This design was run with a modified .lib file in place of the original IHP SG13G2 PDK's. Gate delays, capacitances and power were changed (see the excerpt below), so these are not the results of the original IHP SG13G2. The PDK's .lef, .gds and wire RC files are unchanged.

$ cat config.mk
export PLATFORM = ihp-sg13g2
export DESIGN_NAME = rv_control_fsm
export DESIGN_NICKNAME = d
export VERILOG_FILES = /design/src/rtl/rv_control_fsm.sv
export SDC_FILE = /design/constraint.sdc
export NUM_CORES = 1
export LEC_CHECK = 0
export ABC_AREA = 1
export BUFFER_PORTS_ARGS = -buffer_cell sg13g2_buf_2
export CORE_MARGIN = 35
export CORE_UTILIZATION = 56
export CTS_CLUSTER_SIZE = 5
export DETAILED_ROUTE_END_ITERATION = 8
export LIB_FILES = /design/modified/sg13g2_stdcell_typ_1p20V_25C.lib
export PLACE_DENSITY = 0.85
export SYNTH_ARGS = -nofsm -noshare
export SYNTH_HDL_FRONTEND = slang
export SYNTH_SLANG_ARGS = --single-unit
$ cat constraint.sdc
create_clock -name clk -period 11.68 [get_ports clk]
set_input_delay 0.584 -clock clk [delete_from_list [all_inputs] [get_ports clk]]
set_output_delay 0.584 -clock clk [all_outputs]
set_load 0.01 [all_outputs]
$ cat src/rtl/rv_control_fsm.sv
// Multi-cycle RV32I control FSM: FETCH/DECODE/EXECUTE/MEM/WB with a wait-state timeout and a sticky FAULT.
// Optional feature: define RV_ILLEGAL_TRAP_EN to trap unrecognised instructions into FAULT with illegal = 1.
module rv_control_fsm #(
    parameter logic [31:0] RESET_PC    = 32'h0000_0000,
    parameter int          MEM_TIMEOUT = 255
) (
    input  logic        clk,
    input  logic        rst,
    output logic        imem_req,
    output logic [31:0] imem_addr,
    input  logic        imem_ack,
    input  logic [31:0] imem_rdata,
    output logic        dmem_req,
    output logic        dmem_we,
    input  logic        dmem_ack,
    output logic [31:0] instr,
    input  logic        branch_taken,
    input  logic [31:0] branch_target,
    input  logic [31:0] jalr_target,
    output logic [31:0] pc,
    output logic        reg_we,
    output logic [1:0]  wb_sel,
    output logic        fault,
    output logic        illegal
);

    typedef enum logic [2:0] {
        FETCH   = 3'd0,
        DECODE  = 3'd1,
        EXECUTE = 3'd2,
        MEM     = 3'd3,
        WB      = 3'd4,
        FAULT   = 3'd5
    } state_t;

    typedef enum logic [3:0] {
        C_LUI     = 4'd0,
        C_AUIPC   = 4'd1,
        C_JAL     = 4'd2,
        C_JALR    = 4'd3,
        C_BRANCH  = 4'd4,
        C_LOAD    = 4'd5,
        C_STORE   = 4'd6,
        C_OPIMM   = 4'd7,
        C_OP      = 4'd8,
        C_ILLEGAL = 4'd9
    } cls_t;

    // The last count value still allowed before the request is declared stuck.
    localparam logic [15:0] WAIT_LAST = 16'(MEM_TIMEOUT - 1);

    state_t      state;
    cls_t        cls_r;
    cls_t        cls_s;
    logic [15:0] wait_cnt;
    logic [31:0] next_pc_s;
    logic        misalign_s;
    logic        rd_nz_s;
    logic [10:0] key_s;

    function automatic cls_t classify(input logic [10:0] key);
        logic       b30;
        logic [2:0] f3;
        logic [6:0] op;
        cls_t       c;
        b30 = key[10];
        f3  = key[9:7];
        op  = key[6:0];
        case (op)
            7'b0110111: c = C_LUI;
            7'b0010111: c = C_AUIPC;
            7'b1101111: c = C_JAL;
            7'b1100111: c = (f3 == 3'b000) ? C_JALR : C_ILLEGAL;
            7'b1100011: c = (f3 == 3'b010 || f3 == 3'b011) ? C_ILLEGAL : C_BRANCH;
            7'b0000011: c = (f3 == 3'b011 || f3 == 3'b110 || f3 == 3'b111) ? C_ILLEGAL : C_LOAD;
            7'b0100011: c = (f3 == 3'b000 || f3 == 3'b001 || f3 == 3'b010) ? C_STORE : C_ILLEGAL;
            // SLLI never has bit 30 set; SRLI/SRAI use it to pick the shift kind
            7'b0010011: c = (f3 == 3'b001 && b30) ? C_ILLEGAL : C_OPIMM;
            7'b0110011: c = (b30 && f3 != 3'b000 && f3 != 3'b101) ? C_ILLEGAL : C_OP;
            default:    c = C_ILLEGAL;
        endcase
        return c;
    endfunction

    function automatic logic writes_rd(input cls_t c);
        logic w;
        case (c)
            C_LUI, C_AUIPC, C_JAL, C_JALR, C_LOAD, C_OPIMM, C_OP: w = 1'b1;
            default: w = 1'b0;
        endcase
        return w;
    endfunction

    assign imem_addr = pc;
    assign key_s     = {instr[30], instr[14:12], instr[6:0]};
    assign rd_nz_s   = (instr[11:7] != 5'd0);

    // Instruction classification from the latched IR.
    always_comb begin
        cls_s = classify(key_s);
    end

    // Next-pc selection used during WB.
    always_comb begin
        next_pc_s = pc + 32'd4;
        case (cls_r)
            C_JAL:    next_pc_s = branch_target;
            C_JALR:   next_pc_s = jalr_target;
            C_BRANCH: begin
                if (branch_taken) begin
                    next_pc_s = branch_target;
                end else begin
                    next_pc_s = pc + 32'd4;
                end
            end
            default:  next_pc_s = pc + 32'd4;
        endcase
        misalign_s = (next_pc_s[1:0] != 2'b00);
    end

`ifdef RV_ILLEGAL_TRAP_EN
    logic illegal_r;
    assign illegal = illegal_r;
`else
    assign illegal = 1'b0;
`endif

    // Control state machine with registered request/strobe outputs.
    always_ff @(posedge clk) begin
        if (rst) begin
            state    <= FETCH;
            cls_r    <= C_ILLEGAL;
            pc       <= RESET_PC;
            instr    <= 32'h0000_0000;
            wait_cnt <= 16'd0;
            fault    <= 1'b0;
            reg_we   <= 1'b0;
            wb_sel   <= 2'd0;
            dmem_req <= 1'b0;
            dmem_we  <= 1'b0;
            imem_req <= 1'b1;
`ifdef RV_ILLEGAL_TRAP_EN
            illegal_r <= 1'b0;
`endif
        end else begin
            reg_we <= 1'b0;
            case (state)
                FETCH: begin
                    if (imem_ack) begin
                        instr    <= imem_rdata;
                        imem_req <= 1'b0;
                        state    <= DECODE;
                    end else if (wait_cnt >= WAIT_LAST) begin
                        imem_req <= 1'b0;
                        fault    <= 1'b1;
                        state    <= FAULT;
                    end else begin
                        wait_cnt <= wait_cnt + 16'd1;
                    end
                end
                DECODE: begin
                    cls_r <= cls_s;
`ifdef RV_ILLEGAL_TRAP_EN
                    if (cls_s == C_ILLEGAL) begin
                        fault     <= 1'b1;
                        illegal_r <= 1'b1;
                        state     <= FAULT;
                    end else begin
                        state <= EXECUTE;
                    end
`else
                    state <= EXECUTE;
`endif
                end
                EXECUTE: begin
                    if (cls_r == C_LOAD || cls_r == C_STORE) begin
                        dmem_req <= 1'b1;
                        dmem_we  <= (cls_r == C_STORE);
                        wait_cnt <= 16'd0;
                        state    <= MEM;
                    end else begin
                        reg_we <= writes_rd(cls_r) && rd_nz_s;
                        wb_sel <= (cls_r == C_JAL || cls_r == C_JALR) ? 2'd2 : 2'd0;
                        state  <= WB;
                    end
                end
                MEM: begin
                    if (dmem_ack) begin
                        dmem_req <= 1'b0;
                        dmem_we  <= 1'b0;
                        reg_we   <= (cls_r == C_LOAD) && rd_nz_s;
                        wb_sel   <= (cls_r == C_LOAD) ? 2'd1 : 2'd0;
                        state    <= WB;
                    end else if (wait_cnt >= WAIT_LAST) begin
                        dmem_req <= 1'b0;
                        dmem_we  <= 1'b0;
                        fault    <= 1'b1;
                        state    <= FAULT;
                    end else begin
                        wait_cnt <= wait_cnt + 16'd1;
                    end
                end
                WB: begin
                    // A misaligned target faults and leaves pc pointing at the offending instruction
                    if (misalign_s) begin
                        fault <= 1'b1;
                        state <= FAULT;
                    end else begin
                        pc       <= next_pc_s;
                        imem_req <= 1'b1;
                        wait_cnt <= 16'd0;
                        state    <= FETCH;
                    end
                end
                FAULT: begin
                    imem_req <= 1'b0;
                    dmem_req <= 1'b0;
                    dmem_we  <= 1'b0;
                    fault    <= 1'b1;
                    state    <= FAULT;
                end
                default: begin
                    imem_req <= 1'b0;
                    dmem_req <= 1'b0;
                    dmem_we  <= 1'b0;
                    fault    <= 1'b1;
                    state    <= FAULT;
                end
            endcase
        end
    end

endmodule

$ cat ihp-sg13g2_excerpts/config.mk
# Some lines of ihp-sg13g2/config.mk
# The design's config.mk overrides what is set with ?=.
export DONT_USE_CELLS += \
sg13g2_lgcp_1 \
sg13g2_sighold \
sg13g2_slgcp_1 \
sg13g2_dfrbp_2
export MIN_ROUTING_LAYER    ?= Metal2
export MAX_ROUTING_LAYER    ?= Metal5
$ cat ihp-sg13g2_excerpts/tech.lef
# Some lines of ihp-sg13g2/lef/sg13g2_tech.lef
LAYER Metal2
  TYPE ROUTING ;
  DIRECTION VERTICAL ;
  PITCH 0.48 ;
  WIDTH 0.20 ;
END Metal2
LAYER Metal3
  TYPE ROUTING ;
  DIRECTION HORIZONTAL ;
  PITCH 0.42 ;
  WIDTH 0.20 ;
END Metal3
LAYER Metal4
  TYPE ROUTING ;
  DIRECTION VERTICAL ;
  PITCH 0.48 ;
  WIDTH 0.20 ;
END Metal4
LAYER Metal5
  TYPE ROUTING ;
  DIRECTION HORIZONTAL ;
  PITCH 0.42 ;
  WIDTH 0.20 ;
END Metal5
# Some lines of ihp-sg13g2/lef/sg13g2_stdcell.lef
SITE CoreSite
  CLASS CORE ;
  SIZE 0.48 BY 3.78 ;
END CoreSite
$ cat ihp-sg13g2_excerpts/setRC.tcl
# Some lines of ihp-sg13g2/setRC.tcl
# kohm/um and pF/um, for estimates until the routed wires are extracted.
set_layer_rc -layer Metal2 -resistance 2.53519E-03 -capacitance 1.69121E-04
set_layer_rc -layer Metal3 -resistance 1.54329E-03 -capacitance 1.82832E-04
set_layer_rc -layer Metal4 -resistance 6.31424E-04 -capacitance 1.66454E-04
set_layer_rc -layer Metal5 -resistance 6.84051E-04 -capacitance 8.57431E-05
set_wire_rc -signal -resistance 2.07259E-03 -capacitance 1.73072E-04
set_wire_rc -clock -resistance 2.48603E-03 -capacitance 1.44812E-04
$ cat ihp-sg13g2_excerpts/modified/cells.lib
/* modified .lib (not the original values) */
/* An excerpt, not the whole library; the values are the modified ones that the flow read. It holds,
   for a selection of cell families, the type with the most instances after synthesis (run 1). Some
   cells of the worst setup path after synthesis (run 1) are included. Some of that path's arcs have
   their delay table, with only the index points near the path's slews and loads. The other tables
   are samples, cut to their first index points. Other cells, attributes and tables are omitted. */
/* /design/modified/sg13g2_stdcell_typ_1p20V_25C.lib (modified) */
library (sg13g2_stdcell_typ_1p20V_25C) {
  delay_model : table_lookup;
  capacitive_load_unit (1,pf);
  leakage_power_unit : "1pW";
  time_unit : "1ns";
  voltage_unit : "1V";
  input_threshold_pct_fall : 50;
  input_threshold_pct_rise : 50;
  nom_voltage : 1.2;
  output_threshold_pct_fall : 50;
  output_threshold_pct_rise : 50;
  slew_lower_threshold_pct_fall : 20;
  slew_lower_threshold_pct_rise : 20;
  slew_upper_threshold_pct_fall : 80;
  slew_upper_threshold_pct_rise : 80;
  power_lut_template (POWER_7x7ds1) {
    variable_1 : input_transition_time;
    variable_2 : total_output_net_capacitance;
  }
  lu_table_template (TIMING_DELAY_7x7ds1) {
    variable_1 : input_net_transition;
    variable_2 : total_output_net_capacitance;
  }
  power_lut_template (passive_POWER_7x1ds1) {
    variable_1 : input_transition_time;
  }
  cell (sg13g2_a21oi_1) {
    area : 9.072;
    cell_leakage_power : 56.0937;
    pin (Y) {
      direction : "output";
      function : "!((A1*A2)+B1)";
      timing () {
        related_pin : "A2";
        timing_sense : negative_unate;
        timing_type : combinational;
        cell_fall (TIMING_DELAY_7x7ds1) {
          index_1 ("0.0966, 0.174, 0.3294, 0.6408");
          index_2 ("0.001, 0.0234");
          values ( \
            "0.135622, 0.32834", \
            "0.171023, 0.388816", \
            "0.22026, 0.488551", \
            "0.287217, 0.644819" \
          );
        }
      }
      internal_power () {
        related_pin : "B1";
        rise_power (POWER_7x7ds1) {
          index_1 ("0.0186, 0.0966, 0.174");
          index_2 ("0.001, 0.0234, 0.039");
          values ( \
            "0.00275597, 0.00330585, 0.00325512", \
            "0.00268293, 0.00300001, 0.00305904", \
            "0.00287217, 0.00290594, 0.00297906" \
          );
        }
      }
    }
    pin (A1) {
      direction : "input";
      capacitance : 0.00259197;
    }
    pin (A2) {
      direction : "input";
      capacitance : 0.00262256;
    }
    pin (B1) {
      direction : "input";
      capacitance : 0.00247533;
    }
  }
  cell (sg13g2_and3_1) {
    area : 12.7008;
    cell_leakage_power : 92.3971;
    pin (X) {
      direction : "output";
      function : "(A*B*C)";
      timing () {
        related_pin : "A";
        timing_sense : positive_unate;
        timing_type : combinational;
        cell_rise (TIMING_DELAY_7x7ds1) {
          index_1 ("0.0186, 0.0966");
          index_2 ("0.001, 0.0234, 0.039");
          values ( \
            "0.120467, 0.221781, 0.280691", \
            "0.163078, 0.265076, 0.324372" \
          );
        }
      }
    }
    pin (A) {
      direction : "input";
      capacitance : 0.00253572;
    }
    pin (B) {
      direction : "input";
      capacitance : 0.00251441;
    }
    pin (C) {
      direction : "input";
      capacitance : 0.00252248;
    }
  }
  cell (sg13g2_buf_1) {
    area : 7.2576;
    cell_leakage_power : 50.7458;
    pin (X) {
      direction : "output";
      function : "A";
      timing () {
        related_pin : "A";
        timing_sense : positive_unate;
        timing_type : combinational;
        cell_rise (TIMING_DELAY_7x7ds1) {
          index_1 ("0.0186, 0.0966");
          index_2 ("0.001, 0.0234, 0.039");
          values ( \
            "0.0750484, 0.174126, 0.239925", \
            "0.125291, 0.225334, 0.291241" \
          );
        }
      }
    }
    pin (A) {
      direction : "input";
      capacitance : 0.00167491;
    }
  }
  cell (sg13g2_dfrbpq_1) {
    area : 48.9888;
    cell_leakage_power : 377.782;
    pin (Q) {
      direction : "output";
      function : "IQ";
      timing () {
        related_pin : "CLK";
        timing_sense : non_unate;
        timing_type : rising_edge;
        cell_rise (TIMING_DELAY_7x7ds1) {
          index_1 ("0.0186, 0.0966, 0.174");
          index_2 ("0.0234, 0.039, 0.0648");
          values ( \
            "0.403232, 0.482067, 0.61287", \
            "0.472658, 0.551704, 0.681856", \
            "0.519155, 0.598181, 0.728313" \
          );
        }
      }
    }
    pin (CLK) {
      direction : "input";
      capacitance : 0.00213265;
      internal_power () {
        rise_power (passive_POWER_7x1ds1) {
          index_1 ("0.0186, 0.0966");
          values ( \
            "0.0121515, 0.0117266" \
          );
        }
      }
    }
    pin (D) {
      direction : "input";
      capacitance : 0.00109311;
    }
    pin (RESET_B) {
      direction : "input";
      capacitance : 0.00391673;
    }
    ff (IQ,IQN) {
      clear : "RESET_B'";
      clocked_on : "CLK";
      next_state : "D";
    }
  }
  cell (sg13g2_inv_1) {
    area : 5.4432;
    cell_leakage_power : 46.6224;
    pin (Y) {
      direction : "output";
      function : "!(A)";
      timing () {
        related_pin : "A";
        timing_sense : negative_unate;
        timing_type : combinational;
        cell_rise (TIMING_DELAY_7x7ds1) {
          index_1 ("0.0186, 0.0966");
          index_2 ("0.001, 0.0234");
          values ( \
            "0.0240607, 0.0993294", \
            "0.0466051, 0.149033" \
          );
        }
      }
    }
    pin (A) {
      direction : "input";
      capacitance : 0.00240866;
    }
  }
  cell (sg13g2_nand2_1) {
    area : 7.2576;
    cell_leakage_power : 44.6851;
    pin (Y) {
      direction : "output";
      function : "!(A*B)";
    }
    pin (A) {
      direction : "input";
      capacitance : 0.00279935;
    }
    pin (B) {
      direction : "input";
      capacitance : 0.00288878;
    }
  }
  cell (sg13g2_nand2_2) {
    area : 10.8864;
    pin (Y) {
      direction : "output";
      function : "!(A*B)";
      timing () {
        related_pin : "A";
        timing_sense : negative_unate;
        timing_type : combinational;
        cell_fall (TIMING_DELAY_7x7ds1) {
          index_1 ("0.174, 0.3294, 0.6408");
          index_2 ("0.001, 0.0468, 0.078");
          values ( \
            "0.117291, 0.399335, 0.537919", \
            "0.148091, 0.509089, 0.671094", \
            "0.192722, 0.672658, 0.87831" \
          );
        }
      }
    }
    pin (A) {
      direction : "input";
      capacitance : 0.00542387;
    }
    pin (B) {
      direction : "input";
      capacitance : 0.00554174;
    }
  }
  cell (sg13g2_nand3_1) {
    area : 9.072;
    pin (Y) {
      direction : "output";
      function : "!(A*B*C)";
      timing () {
        related_pin : "A";
        timing_sense : negative_unate;
        timing_type : combinational;
        cell_fall (TIMING_DELAY_7x7ds1) {
          index_1 ("0.0966, 0.174, 0.3294");
          index_2 ("0.001, 0.0234, 0.039");
          values ( \
            "0.134676, 0.421137, 0.602708", \
            "0.166128, 0.489518, 0.674682", \
            "0.209803, 0.603742, 0.807281" \
          );
        }
      }
    }
    pin (A) {
      direction : "input";
      capacitance : 0.00279338;
    }
    pin (B) {
      direction : "input";
      capacitance : 0.00291921;
    }
    pin (C) {
      direction : "input";
      capacitance : 0.00288979;
    }
  }
  cell (sg13g2_nand4_1) {
    area : 10.8864;
    pin (Y) {
      direction : "output";
      function : "!(A*B*C*D)";
      timing () {
        related_pin : "A";
        timing_sense : negative_unate;
        timing_type : combinational;
        cell_fall (TIMING_DELAY_7x7ds1) {
          index_1 ("0.174, 0.3294");
          index_2 ("0.001, 0.0234, 0.039");
          values ( \
            "0.197304, 0.587325, 0.827377", \
            "0.248446, 0.703879, 0.955873" \
          );
        }
      }
    }
    pin (A) {
      direction : "input";
      capacitance : 0.0027849;
    }
    pin (B) {
      direction : "input";
      capacitance : 0.00292003;
    }
    pin (C) {
      direction : "input";
      capacitance : 0.0029382;
    }
    pin (D) {
      direction : "input";
      capacitance : 0.00290936;
    }
  }
  cell (sg13g2_nor2_1) {
    area : 7.2576;
    cell_leakage_power : 68.8265;
    pin (Y) {
      direction : "output";
      function : "!(A+B)";
    }
    pin (A) {
      direction : "input";
      capacitance : 0.00279743;
    }
    pin (B) {
      direction : "input";
      capacitance : 0.00268554;
    }
  }
  cell (sg13g2_nor2b_2) {
    area : 12.7008;
    pin (Y) {
      direction : "output";
      function : "!(A+!B_N)";
      timing () {
        related_pin : "A";
        timing_sense : negative_unate;
        timing_type : combinational;
        cell_rise (TIMING_DELAY_7x7ds1) {
          index_1 ("0.0966, 0.174");
          index_2 ("0.001, 0.0468, 0.078");
          values ( \
            "0.0882451, 0.347858, 0.503198", \
            "0.10613, 0.405614, 0.563169" \
          );
        }
      }
    }
    pin (A) {
      direction : "input";
      capacitance : 0.00521792;
    }
    pin (B_N) {
      direction : "input";
      capacitance : 0.00246603;
    }
  }
  cell (sg13g2_o21ai_1) {
    area : 9.072;
    cell_leakage_power : 72.1848;
    pin (Y) {
      direction : "output";
      function : "!((A1+A2)*B1)";
      timing () {
        related_pin : "A2";
        timing_sense : negative_unate;
        timing_type : combinational;
        cell_rise (TIMING_DELAY_7x7ds1) {
          index_1 ("0.174, 0.3294, 0.6408");
          index_2 ("0.001, 0.0234, 0.039");
          values ( \
            "0.214913, 0.567854, 0.782015", \
            "0.273885, 0.695954, 0.922735", \
            "0.360922, 0.900478, 1.169" \
          );
        }
      }
      internal_power () {
        related_pin : "B1";
        rise_power (POWER_7x7ds1) {
          index_1 ("0.0186, 0.0966, 0.174");
          index_2 ("0.001, 0.0234, 0.039");
          values ( \
            "0.00189875, 0.00247455, 0.002466", \
            "0.0017268, 0.00220992, 0.00225361", \
            "0.00189305, 0.00204774, 0.00220062" \
          );
        }
      }
    }
    pin (A1) {
      direction : "input";
      capacitance : 0.0023938;
    }
    pin (A2) {
      direction : "input";
      capacitance : 0.00237183;
    }
    pin (B1) {
      direction : "input";
      capacitance : 0.00227884;
    }
  }
  cell (sg13g2_tiehi) {
    area : 7.2576;
    cell_leakage_power : 23.8071;
    pin (L_HI) {
      direction : "output";
      function : "1";
    }
  }
  cell (sg13g2_xnor2_1) {
    area : 14.5152;
    cell_leakage_power : 83.7498;
    pin (Y) {
      direction : "output";
      function : "!(A^B)";
      timing () {
        related_pin : "A";
        timing_sense : non_unate;
        timing_type : combinational;
        cell_rise (TIMING_DELAY_7x7ds1) {
          index_1 ("0.0186, 0.0966, 0.174");
          index_2 ("0.001, 0.0234, 0.039");
          values ( \
            "0.108792, 0.37283, 0.552694", \
            "0.163876, 0.437166, 0.617758", \
            "0.198094, 0.492734, 0.674886" \
          );
        }
      }
    }
    pin (A) {
      direction : "input";
      capacitance : 0.00579044;
    }
    pin (B) {
      direction : "input";
      capacitance : 0.00524096;
    }
  }
}
Results with the modified .lib:
* Yosys cells after proc, flatten, opt, wreduce, memory -nomap -nowiden *
Index checks and enable logic that the tools add are counted.
W data, S select, Z words.

storage, ports and cells
  register bits = 94
  logic and storage cells = 132

cells by class
  add/sub/neg operators = 2
  order comparisons = 1
  equality and inequality tests = 36
  muxes and demuxes = 47
  bitwise operators = 4
  reduce and logical (&&, ||, !) cells = 31

operators with widths
  operator                 count
  $pmux W32 S3             1
  $mux W16                 5
  $pmux W16 S4             1
  $pmux W4 S9              1
  $add A32 B3 Y32 const B  1
  $mux W32                 1
  $eq A7 B6 Y1 const B     3
  $eq A7 B7 Y1 const B     3
  $mux W4                  5
  $mux W1                  18
  $add A16 B1 Y16 const B  1
  $eq A4 B3 Y1 const B     4
  $ge A16 B8 Y1 const B    1
  $mux W3                  5
  $pmux W3 S5              1
  $eq A7 B5 Y1 const B     2
  $ne A2 B2 Y1 const B     7
  $eq A3 B2 Y1 const B     4
  $eq A3 B3 Y1 const B     3
  $ne A3 B3 Y1 const B     3
  $pmux W1 S3              3
  $reduce_and A3 Y1        3
  $eq A4 B2 Y1 const B     2
  $eq A7 B2 Y1 const B     1
  other kinds (22)         42

* Logic depth before layout (Yosys ltp) *
Gate-level depths: netlist (run 1).

  word-level depth = 9
  gate-level depth with buffers = 19
  mapped depth without buffers = 19

* Worst setup path after synthesis (run 1) *
No wires, ideal clock.

  path type = flip-flop to flip-flop
  from = register pc[2], in the netlist imem_addr[2]
  to = register pc[31], in the netlist imem_addr[31]
  setup time = 0.244 ns
  arrival = 5.247 ns
  required time = 11.436 ns
  path slack = 6.189 ns
  stages on the path, launching flop included = 17
  period minus slack after synthesis = 5.491 ns
  path through = dfrbpq_1 > nand2_2 > nor3_2 > nand4_1 > nor3_2 > nand3_1 > nor3_2 > nand3_1 > nor3_2 > nand3_1 > nor3_2 > nand3_1 > nor3_2 > nand3_1 > o21ai_1 > a21oi_1 > nor2b_2

between the ends
  longest elaborated chain between the ends = 3

ends and longest elaborated chain
  what                      RTL line  text
  start: declaration        20        output logic [31:0] pc,
  start signal: assignment  209       pc <= next_pc_s;
  $add A32 B3 Y32 (*)       113, 116
  $mux W32                  110       if (branch_taken) begin
  $pmux W32 S3 (*)          106       case (cls_r)

Mark *: on every way between the ends. The rest lies on a longest branch, timed or not.
A chain may end at the register's enable or synchronous reset.

* Worst setup path after layout (run 1) *
Same ends and word-level chain as after synthesis.

* The excerpt's cells in the synthesized netlist (run 1) *
cells by type
  library cell                   count  total area (sq um)
  inv_1                          101    549.8
  dfrbpq_1                       94     4604.9
  nor2_1                         78     566.1
  o21ai_1                        76     689.5
  a21oi_1                        68     616.9
  buf_1                          67     486.3
  nand2_1                        43     312.1
  nand3_1                        13     117.9
  and3_1                         9      114.3
  nand4_1                        3      32.7
  xnor2_1                        1      14.5
  nor2b_2                        1      12.7
  nand2_2                        1      10.9
  tiehi                          1      7.3
  types not in the excerpt (11)  120    1331.1
  total                          676    9466.8

* Slew, load and delay along the worst setup path after synthesis (run 1) *
No wires, ideal clock.

start of the path
  path type = flip-flop to flip-flop
  launch clock arrival = 0.0000 ns

arcs
  library cell  timing arc  edge in and out  input slew (ns)  load (pF)  cell delay (ns)
  dfrbpq_1      CLK -> Q    rise -> rise     0.0000           0.0258     0.3986
  nand2_2       A -> Y      rise -> fall     0.2049           0.0100     0.1816
  nor3_2        C -> Y      fall -> rise     0.1382           0.0138     0.2392
  nand4_1       A -> Y      rise -> fall     0.2341           0.0127     0.4342
  nor3_2        C -> Y      fall -> rise     0.3870           0.0106     0.2888
  nand3_1       A -> Y      rise -> fall     0.2610           0.0100     0.3356
  nor3_2        C -> Y      fall -> rise     0.2755           0.0132     0.2836
  nand3_1       A -> Y      rise -> fall     0.2615           0.0131     0.3873
  nor3_2        C -> Y      fall -> rise     0.3224           0.0132     0.2993
  nand3_1       A -> Y      rise -> fall     0.2728           0.0131     0.3932
  nor3_2        C -> Y      fall -> rise     0.3264           0.0132     0.3007
  nand3_1       A -> Y      rise -> fall     0.2737           0.0131     0.3937
  nor3_2        C -> Y      fall -> rise     0.3267           0.0132     0.3002
  nand3_1       A -> Y      rise -> fall     0.2733           0.0126     0.3847
  o21ai_1       A2 -> Y     fall -> rise     0.3187           0.0027     0.3008
  a21oi_1       A2 -> Y     rise -> fall     0.2179           0.0051     0.2271
  nor2b_2       A -> Y      fall -> rise     0.1370           0.0011     0.0981

end of the path
  arrival = 5.2469 ns
  required time = 11.4359 ns
  path slack = 6.1889 ns

Results with the modified .lib:
==> results.tsv, run 1 <==
metric	value	unit
cell area power density	64.6	nW/µm²
post-detail-place hpwl	22400	µm
Slowest cell on crit path	nand4_1	
most frequent cells in the layout	203 x buf_2, 103 x inv_1, 94 x dfrbpq_1, 94 x tiehi, 78 x nor2_1	
placer congestion estimate	0.628	
Routed WL	26200	µm
first drt pass iteration count	4	
Hold WC Path Type	input port to flop	
Metal3 Usage GRT	0.141	
Sequential Power Share	0.657	
Yosys top cell area share	0.486	
worst reg-to-reg setup slack	4.77	ns
Final period util	0.592	
Avg Inst Size Synth	14.0	µm²
slew margin rel.	0.706	
first-pass GRT wire length	37900	µm
core area	16200	µm²
max-fanout violation count	1	
max-cap check violation count	0	
Power Internal	660	µW
Tightest Pin Transition	0.738	ns
Clk pwr share	0.227	
post-route ant nets	0	
post-cts resize count	0	
Routed WL per cell	27.2	µm
number of global-route vias before repair	5324	
Die X	200	µm
grt Metal4 use	0.00243	
GR Util Metal2	0.204	
Initial Util	0.586	
minimum clock period	6.91	ns
dominant cells by area after synthesis	dfrbpq_1 49%, o21ai_1 7.3%, a21oi_1 6.5%	
worst vdd ir	0.000945	V
placed insts	945	
Synth cell types	25	
CTS tree	built	
Setup WS pre-CTS	5.02	ns
TNS Setup	0	ns
vias per cell	5.65	
most common cell after layout, fill and taps aside	buf_2	
final cell count without fillers	964	
register bit total from synthesis	94	
Crit path max-delay family	simple AND/OR/NAND/NOR gates	
initial antenna violation count	0	
clock-pin slew on the worst setup and hold paths	0.06	ns
WL Metal3	12300	µm
fmax	145	MHz
Switching Share	0.162	
area growth from synthesis to layout	28.8	%
diode count	0	
NetSw	128	µW
CTS buffer count	17	
logic gate share of total power	0.117	
gr usage total	0.0851	
CP arrival	7.16	ns
failing checks	fanout limit	
Skew-Pair Late Insertion Delay	0.49	ns
Synth area leader	dfrbpq_1	
die height	200	µm
Slew Viols, Final	0	
clock skew	0.00487	ns
Cell Area, Synth	9470	µm²
Crit path top cell by count	nor3_2	
status	complete, but fails checks	
synth warn	1	
sequential cell area	4600	µm²
most used routing layer in global routing	Metal2	
CTS Root Cell	buf_4	
share of cells above drive strength 1	0.237	
area of the multi-input gates	3810	µm²
CTS H-Tree Depth	4	
vias	5446	
static leakage	161	nW
post-synthesis sequential area ratio	0.486	
final setup vio count	0	
Port Buffers	203	
nets	1065	
CP Class	flop to flop	
# Taps	0	
Post-CTS Setup Bufs	0	
Clock Sinks	94	
CP Launch Type	flop	
Metal4 WL	1080	µm
Syn Inst Count	676	
CTS Hold Buffers Added	0	
Post-route DRC	0	
RSZ-0062 raised after global routing	false	
CP endpoint kind	flop	
WL Metal2	12800	µm
die area	40000	µm²
GRT overflow	0	
WP buf/inv	0	
num rows	33	
Max stage delay on crit path	0.56	ns
worst-case clock buffer depth	2	
crit-path max FO	6	
1st-iter DRT viols	362	
required time of the critical path	11.92	ns
total I/O pin count	205	
Total Power	788	µW
largest net degree at the start of global routing	17	
Hold Violations, Final	0	
crit path cell chain	nand2_2, nor3_2, nand4_1, nor3_2, nand3_1, nor3_2, nand3_1, nor3_2, nand3_1, nor3_2, nand3_1, nor3_2, nand3_1, o21ai_1, a21oi_1, nor2b_2	
Filler cells	731	
PnR worst setup slack	4.77	ns
-- power groups by stage --
| stage | Combinational (mW) | Sequential [mW] | Clock, mW |
|---|---|---|---|
| final | 0.0919 | 0.517 | 0.179 |
| after detailed placement | 0.0909 | 0.525 | 0 |
| after floorplan | 0.0445 | 0.526 | 0 |
| after global placement | 0.0881 | 0.524 | 0 |
| after global routing | 0.103 | 0.518 | 0.193 |
| after CTS | 0.0914 | 0.517 | 0.182 |
-- cell families after synthesis --
kind of cell | synth area share
buffers and inverters | 0.109
DFF | 0.486
AOI/OAI and AO/OA | 0.195
xor gates and xnor gates | 0.00307
other | 0.00153
and+or+nand+nor | 0.204
-- synth_stat cells --
cell type  instances
nand4_1            3
xnor2_1            1
nand3_1           13
o21ai_1           76
nand2_1           43
nor2b_2            1
nor3_1            39
nand2_2            1
and3_1             9
nand2b_1           2
a221oi_1          23
xor2_1             1
tiehi              1
nor2_1            78
dfrbpq_1          94
a22oi_1           19
nand3b_1           6
nor2b_1            9
a21oi_1           68
nor3_2             6
tielo              1
inv_1            101
nor4_1             8
and2_1             6
buf_1             67
-- metal layers --
layer / share of wire / up-vias
Metal2: 0.49 / 2454
Metal3: 0.47 / 193
Metal5: 0.00038 / -
Metal1: - / 2797
Metal4: 0.041 / 2
-- metrics by stage --
step	hold WS (ns)	cell area (µm²)	util
after floorplan	0.461	10100	-
after global placement	0.482	11800	0.729
after detailed placement	0.487	11800	0.729
after CTS	0.348	12200	0.754
after global routing	0.339	12200	0.754
final	0.367	12200	0.754
-- state kept, by name, summed over array words and instances (netlist names) --
name	cells
state	3
reg_we	1
dmem_req	1
instr	32
cls_r	4
imem_addr	32
wb_sel	2
dmem_we	1
wait_cnt	16
fault	1
imem_req	1
-- final timing paths --
kind	start	end	cells past startpoint
worst max-delay path	imem_addr[2]	imem_addr[31]	16
worst max register to register	imem_addr[2]	imem_addr[31]	16
worst min register to register	wait_cnt[10]	wait_cnt[10]	1
worst min-delay path	imem_rdata[15]	instr[15]	3
-- cell type report --
cell class / count / area share
tie cells: 95 / 0.0566
flip-flops and latches: 94 / 0.378
multi-input cells: 412 / 0.313
repair buffers: 243 / 0.175
clock buffers: 17 / 0.0321
inverters: 101 / 0.0451
clock inverters: 2 / 0.000893
-- tightest hold or removal path: cells and delay by family --
| kind | cells | cell delay [ns] |
|---|---|---|
| AO/OA/AOI/OAI | 1 | 0.08 |
| buffers and inverters | 2 | 0.11 |
Power figures use the tool's default switching activity.
==> run 2, diff against run 1 <==
CORE_UTILIZATION = 47   (was 56)
PLACE_DENSITY = 0.75   (was 0.85)
clock period = 5.8 ns   (was 11.68 ns; I/O delays follow)
Results with the modified .lib:
==> run 2 against run 1 <==
- the run still ends with fanout limit unresolved
- flip-flop and latch count unchanged
- non-clock buffer count increased by 15
- global-route usage decreased by 1.1 points
- highest routed layer is now Metal4
==> results.tsv, run 2 (synthesis gave the netlist of run 1 again) <==
metric	value	unit	change
most frequent cells in the layout	205 x buf_2, 103 x inv_1, 94 x dfrbpq_1, 94 x tiehi, 78 x nor2_1		
Die X	212	µm	+6.0%
Final period util	0.929		+0.338
vias	5334		-2.1%
Clock Sinks	94		unchanged
static leakage	227	nW	+41%
share of cells above drive strength 1	0.235		-0.00158
core area	19300	µm²	+19%
placer congestion estimate	0.594		-5.4%
GRT overflow	0		unchanged
crit path launch	imem_addr[2]		
final setup vio count	0		unchanged
CTS tree	built		
die height	212	µm	+6.0%
CP endpoint kind	flop		
hold slack final	0.140	ns	-0.227 ns
most common cell after layout, fill and taps aside	buf_2		
failing checks	fanout limit		
minimum clock period	5.39	ns	-1.52 ns
die area	44900	µm²	+12%
required time of the critical path	5.99	ns	-5.93 ns
TNS Setup	0	ns	unchanged
hold path startpoint	imem_rdata[31]		
worst reg-to-reg setup slack	0.41	ns	-4.36 ns
Routed WL per cell	26.2	µm	-3.6%
slew margin rel.	0.709		+0.00333
CTS H-Tree Depth	4		unchanged
# Taps	0		unchanged
Worst Hold Path EP	instr[31]		
CTS buffer count	17		unchanged
Hold WC Path Type	input port to flop		
max-fanout violation count	1		unchanged
Worst Hold Depth	3		unchanged
Filler cells	1008		+38%
nets	1080		+1.4%
Hold Violations, Final	0		unchanged
Setup WS pre-CTS	-0.532	ns	-5.55 ns
area growth from synthesis to layout	33.7	%	
Initial Util	0.491		-0.0943
launch point of the worst reg-to-reg path	imem_addr[2]		
status	complete, but fails checks		
first drt pass iteration count	4		unchanged
Total Power	1.83	mW	+130%
total I/O pin count	205		unchanged
post-detail-place hpwl	21600	µm	-3.4%
cell area power density	145	nW/µm²	+120%
vias per cell	5.45		-3.6%
CTS Root Cell	buf_8		
clock-pin slew on the worst setup and hold paths	0.05	ns	about the same
post-route ant nets	0		unchanged
worst-case clock buffer depth	2		unchanged
clock skew	0.0148	ns	+0.00998 ns
1st-iter DRT viols	276		-24%
CP Launch Type	flop		
num rows	36		+9.1%
reg2reg end	imem_addr[31]		
worst vdd ir	0.00162	V	+72%
post-cts resize count	0		unchanged
Skew-Pair Late Insertion Delay	0.42	ns	-0.07 ns
CP arrival	5.58	ns	-1.58 ns
max-cap check violation count	0		unchanged
placed insts	946		+0.11%
Routed WL	25600	µm	-2.1%
initial antenna violation count	0		unchanged
Slew Viols, Final	0		unchanged
Port Buffers	203		unchanged
fmax	186	MHz	+28%
largest net degree at the start of global routing	17		unchanged
CP Class	flop to flop		
number of global-route vias before repair	5308		-0.30%
PnR worst setup slack	0.409	ns	-4.36 ns
first-pass GRT wire length	37300	µm	-1.7%
gr usage total	0.0736		-0.0115
Tightest Pin Transition	0.730	ns	-0.00836 ns
final cell count without fillers	979		+1.6%
R2R cell count	21		+5
crit-path max FO	6		unchanged
diode count	0		unchanged
Post-route DRC	0		unchanged
[run 2: stage by stage]
stage                     instance area, µm²   util
after floorplan                        10100      -
after global placement                 11800  0.612
after detailed placement               11800  0.612
after CTS                              12600  0.653
after global routing                   12700  0.657
final                                  12700  0.657
[run 2: timing repair]
action	CTS	global route
pin swaps	4	9
hold buffers	0	0
endpoints found under the setup margin	5	7
setup buffers	3	11
endpoints found under the hold margin	0	0
[run 2: worst max-delay path, cell delays in order, from the launching register on]
cell and delay (ns):
dfrbpq_1 0.42, nand2_2 0.19, nor3_2 0.25, nand4_1 0.29
buf_1 0.21, nor3_2 0.24, nand3_1 0.27, buf_2 0.21
nor3_2 0.24, nand3_1 0.21, buf_1 0.20, nor3_2 0.26
nand3_1 0.31, nor3_2 0.27, nand3_1 0.29, nor3_2 0.31
nand3_1 0.25, buf_2 0.20, nor3_1 0.16, nor2b_1 0.10
a21oi_1 0.18, nor2b_2 0.09
[run 2: cell type report]
type                    instances  area [µm²]  area share
flip-flops and latches         94        4600       0.364
inverters                     101         550      0.0434
tie cells                      95         689      0.0545
clock inverters                 2        10.9    0.000860
multi-input cells             412        3810       0.301
clock buffers                  17         749      0.0592
repair buffers                258        2240       0.177
[run 2: power by group]
part           internal [mW]  switching [mW]  total (mW)
combinational         0.0821          0.0985       0.181
sequential              1.02          0.0206        1.04
clock                  0.445           0.160       0.606
total                   1.55           0.279        1.83
[run 2: how the worst max path moves through the flow]
stage	slack, ns	cells after the start	endpoint
6_report	0.41	21	imem_addr[31]
3_3_place_gp	-0.17	16	imem_addr[31]
3_5_place_dp	-0.53	16	imem_addr[31]
4_1_cts	0.04	18	imem_addr[31]
5_1_grt	-0.08	21	imem_addr[31]
2_1_floorplan	0.31	16	imem_addr[31]
[run 2: metal layers]
layer	vias to the layer above	GRT usage	routed length [µm]
Metal1	2831	-	-
Metal2	2401	0.164	12200
Metal3	102	0.133	12900
Metal4	0	0	544
Metal5	-	0	0
==> run 3, diff against run 2 <==
CORE_UTILIZATION = 40   (was 47)
PLACE_DENSITY = 0.62   (was 0.75)
clock period = 5.3 ns   (was 5.8 ns; I/O delays follow)
Results with the modified .lib:
==> run 3 against run 2 <==
- the flow still finishes with violations (fanout limit)
- critical path type unchanged
- critical path depth shrank 3
- power grew 9.7%
- sequential power grew 9.6%
- first-iteration DRC count grew 18%
- design area grew 0.79%
- die area grew 12%
==> results.tsv, run 3 (synthesis gave the netlist of run 1 again) <==
metric	value	unit	change
status	complete, but fails checks		
failing checks	fanout limit		
CP arrival	5.46	ns	-0.12 ns
CP Launch Type	flop		
Routed WL per cell	27.6	µm	+5.2%
crit-path max FO	5		-1
post-detail-place hpwl	22800	µm	+5.6%
post-route ant nets	0		unchanged
GRT overflow	0		unchanged
CTS tree	built		
worst vdd ir	0.00482	V	+200%
cell area power density	157	nW/µm²	+8.8%
worst reg-to-reg setup slack	0.03	ns	-0.38 ns
# Taps	0		unchanged
crit path cell chain	nand2_2, nor3_2, nand4_1, buf_2, nor3_2, nand3_1, nor3_2, nand3_1, nor3_2, nand3_1, nor3_2, nand3_1, nor3_2, nand3_1, buf_2, o21ai_1, a21oi_2, nor2b_2		
Post-route DRC	0		unchanged
initial antenna violation count	0		unchanged
fin util	0.564		-0.0935
R2R cell count	18		-14%
first drt pass iteration count	4		unchanged
Metal4 WL	464	µm	-15%
RSZ-0062 raised after global routing	true		
1st-iter DRT viols	325		+18%
first-pass GRT wire length	39400	µm	+5.5%
share of cells above drive strength 1	0.241		+0.00596
fmax	190	MHz	+2.3%
placed insts	950		+0.42%
Total Power	2.01	mW	+9.7%
CTS Hold Buffers Added	0		unchanged
die height	224	µm	+5.6%
Port Buffers	203		unchanged
max-fanout violation count	1		unchanged
Routed WL	27200	µm	+6.1%
Initial Util	0.418		-0.0732
Placement Cell Area	11800	µm²	+0.28%
most common cell after layout, fill and taps aside	buf_2		
hold slack final	0.118	ns	-0.0216 ns
diode count	0		unchanged
Worst Hold Path EP	instr[15]		
final cell count without fillers	988		+0.92%
Tightest Pin Transition	0.709	ns	-0.0212 ns
static leakage	311	nW	+37%
minimum clock period	5.27	ns	-0.120 ns
final setup vio count	0		unchanged
Hold WC Path Type	input port to flop		
top sig layer	Metal5		
CP endpoint kind	flop		
hold path startpoint	imem_rdata[15]		
clock skew	0.00497	ns	-0.00988 ns
WL Metal2	14200	µm	+16%
reg2reg end	imem_addr[31]		
placer congestion estimate	0.615		+3.6%
required time of the critical path	5.49	ns	-0.50 ns
Filler cells	1293		+28%
max-cap check violation count	0		unchanged
area growth from synthesis to layout	34.8	%	
clock-pin slew on the worst setup and hold paths	0.05	ns	about the same
Final period util	0.995		+0.0651
gr usage total	0.0702		-0.00347
slew margin rel.	0.717		+0.00847
nets	1089		+0.83%
worst-case clock buffer depth	2		unchanged
Skew-Pair Late Insertion Delay	0.42	ns	about the same
Slew Viols, Final	0		unchanged
vias	5350		+0.30%
Die X	224	µm	+5.6%
number of global-route vias before repair	5349		+0.77%
CTS H-Tree Depth	4		unchanged
launch point of the worst reg-to-reg path	imem_addr[2]		
total I/O pin count	205		unchanged
CTS buffer count	17		unchanged
Slowest cell on crit path	nand3_1		
most frequent cells in the layout	205 x buf_2, 103 x inv_1, 94 x tiehi, 91 x dfrbpq_1, 77 x nor2_1		
Crit path top cell by count	nor3_2		
Max stage delay on crit path	0.40	ns	-0.02 ns
CTS Root Cell	buf_8		
Clock Sinks	94		unchanged
num rows	39		+8.3%
cell area after layout	12800	µm²	+0.79%
Worst Hold Depth	3		unchanged
WL Metal3	12500	µm	-2.7%
core area	22600	µm²	+18%
Hold Violations, Final	0		unchanged
largest net degree at the start of global routing	17		unchanged
vias per cell	5.41		-0.61%
die area	50100	µm²	+12%
CP Class	flop to flop		
==> run 3: worst max path at each step <==
stage / start / endpoint / slack (ns) / depth (start not counted)
2_1_floorplan: imem_addr[3] / imem_addr[31] / -0.12 / 16
3_3_place_gp: imem_addr[2] / imem_addr[31] / -0.30 / 16
3_5_place_dp: imem_addr[2] / imem_addr[31] / -0.48 / 17
4_1_cts: imem_addr[2] / imem_addr[31] / 0.02 / 18
5_1_grt: imem_addr[2] / imem_addr[30] / -0.42 / 18
6_report: imem_addr[2] / imem_addr[31] / 0.03 / 18
==> run 3: cell type report <==
cell class	count	area (µm²)	share of cell area
repair buffers	267	2310	0.181
tie cells	95	689	0.0540
inverters	101	550	0.0431
multi-input cells	412	3840	0.301
clock inverters	2	10.9	0.000853
flip-flops and latches	94	4610	0.361
clock buffers	17	749	0.0587
==> run 3: through the flow <==
step / worst slack, ns / setup TNS (ns)
2_1_floorplan: -0.121 / -0.207
5_1_grt: -0.425 / -1.56
4_1_cts: 0.0219 / 0
3_5_place_dp: -0.483 / -1.07
3_3_place_gp: -0.296 / -0.590
6_report: 0.0290 / 0
==> run 3: worst max-delay path: cells and delay by family, from the launching register on <==
family / cells / cell delay (ns)
AO/OA/AOI/OAI: 2 / 0.44
flip-flops: 1 / 0.38
AND/OR/NAND/NOR: 14 / 3.77
buffers and inverters: 2 / 0.44
==> run 3: repair_timing <==
action,4_1_cts,5_1_grt
setup buffers,3,16
gates resized for setup,0,7
cloned,0,0
setup endpoints to repair,4,7
endpoints found under the hold margin,0,0
pin swaps,3,11
==> run 3: per-layer routing <==
metal / track usage / vias up
Metal4: 0 / 3
Metal1: - / 2848
Metal5: 0 / -
Metal3: 0.118 / 108
Metal2: 0.168 / 2391
==> run 3: power breakdown <==
part | total, mW | internal [mW] | switching, mW
clock | 0.662 | 0.488 | 0.174
sequential | 1.14 | 1.12 | 0.0228
combinational | 0.202 | 0.0905 | 0.112
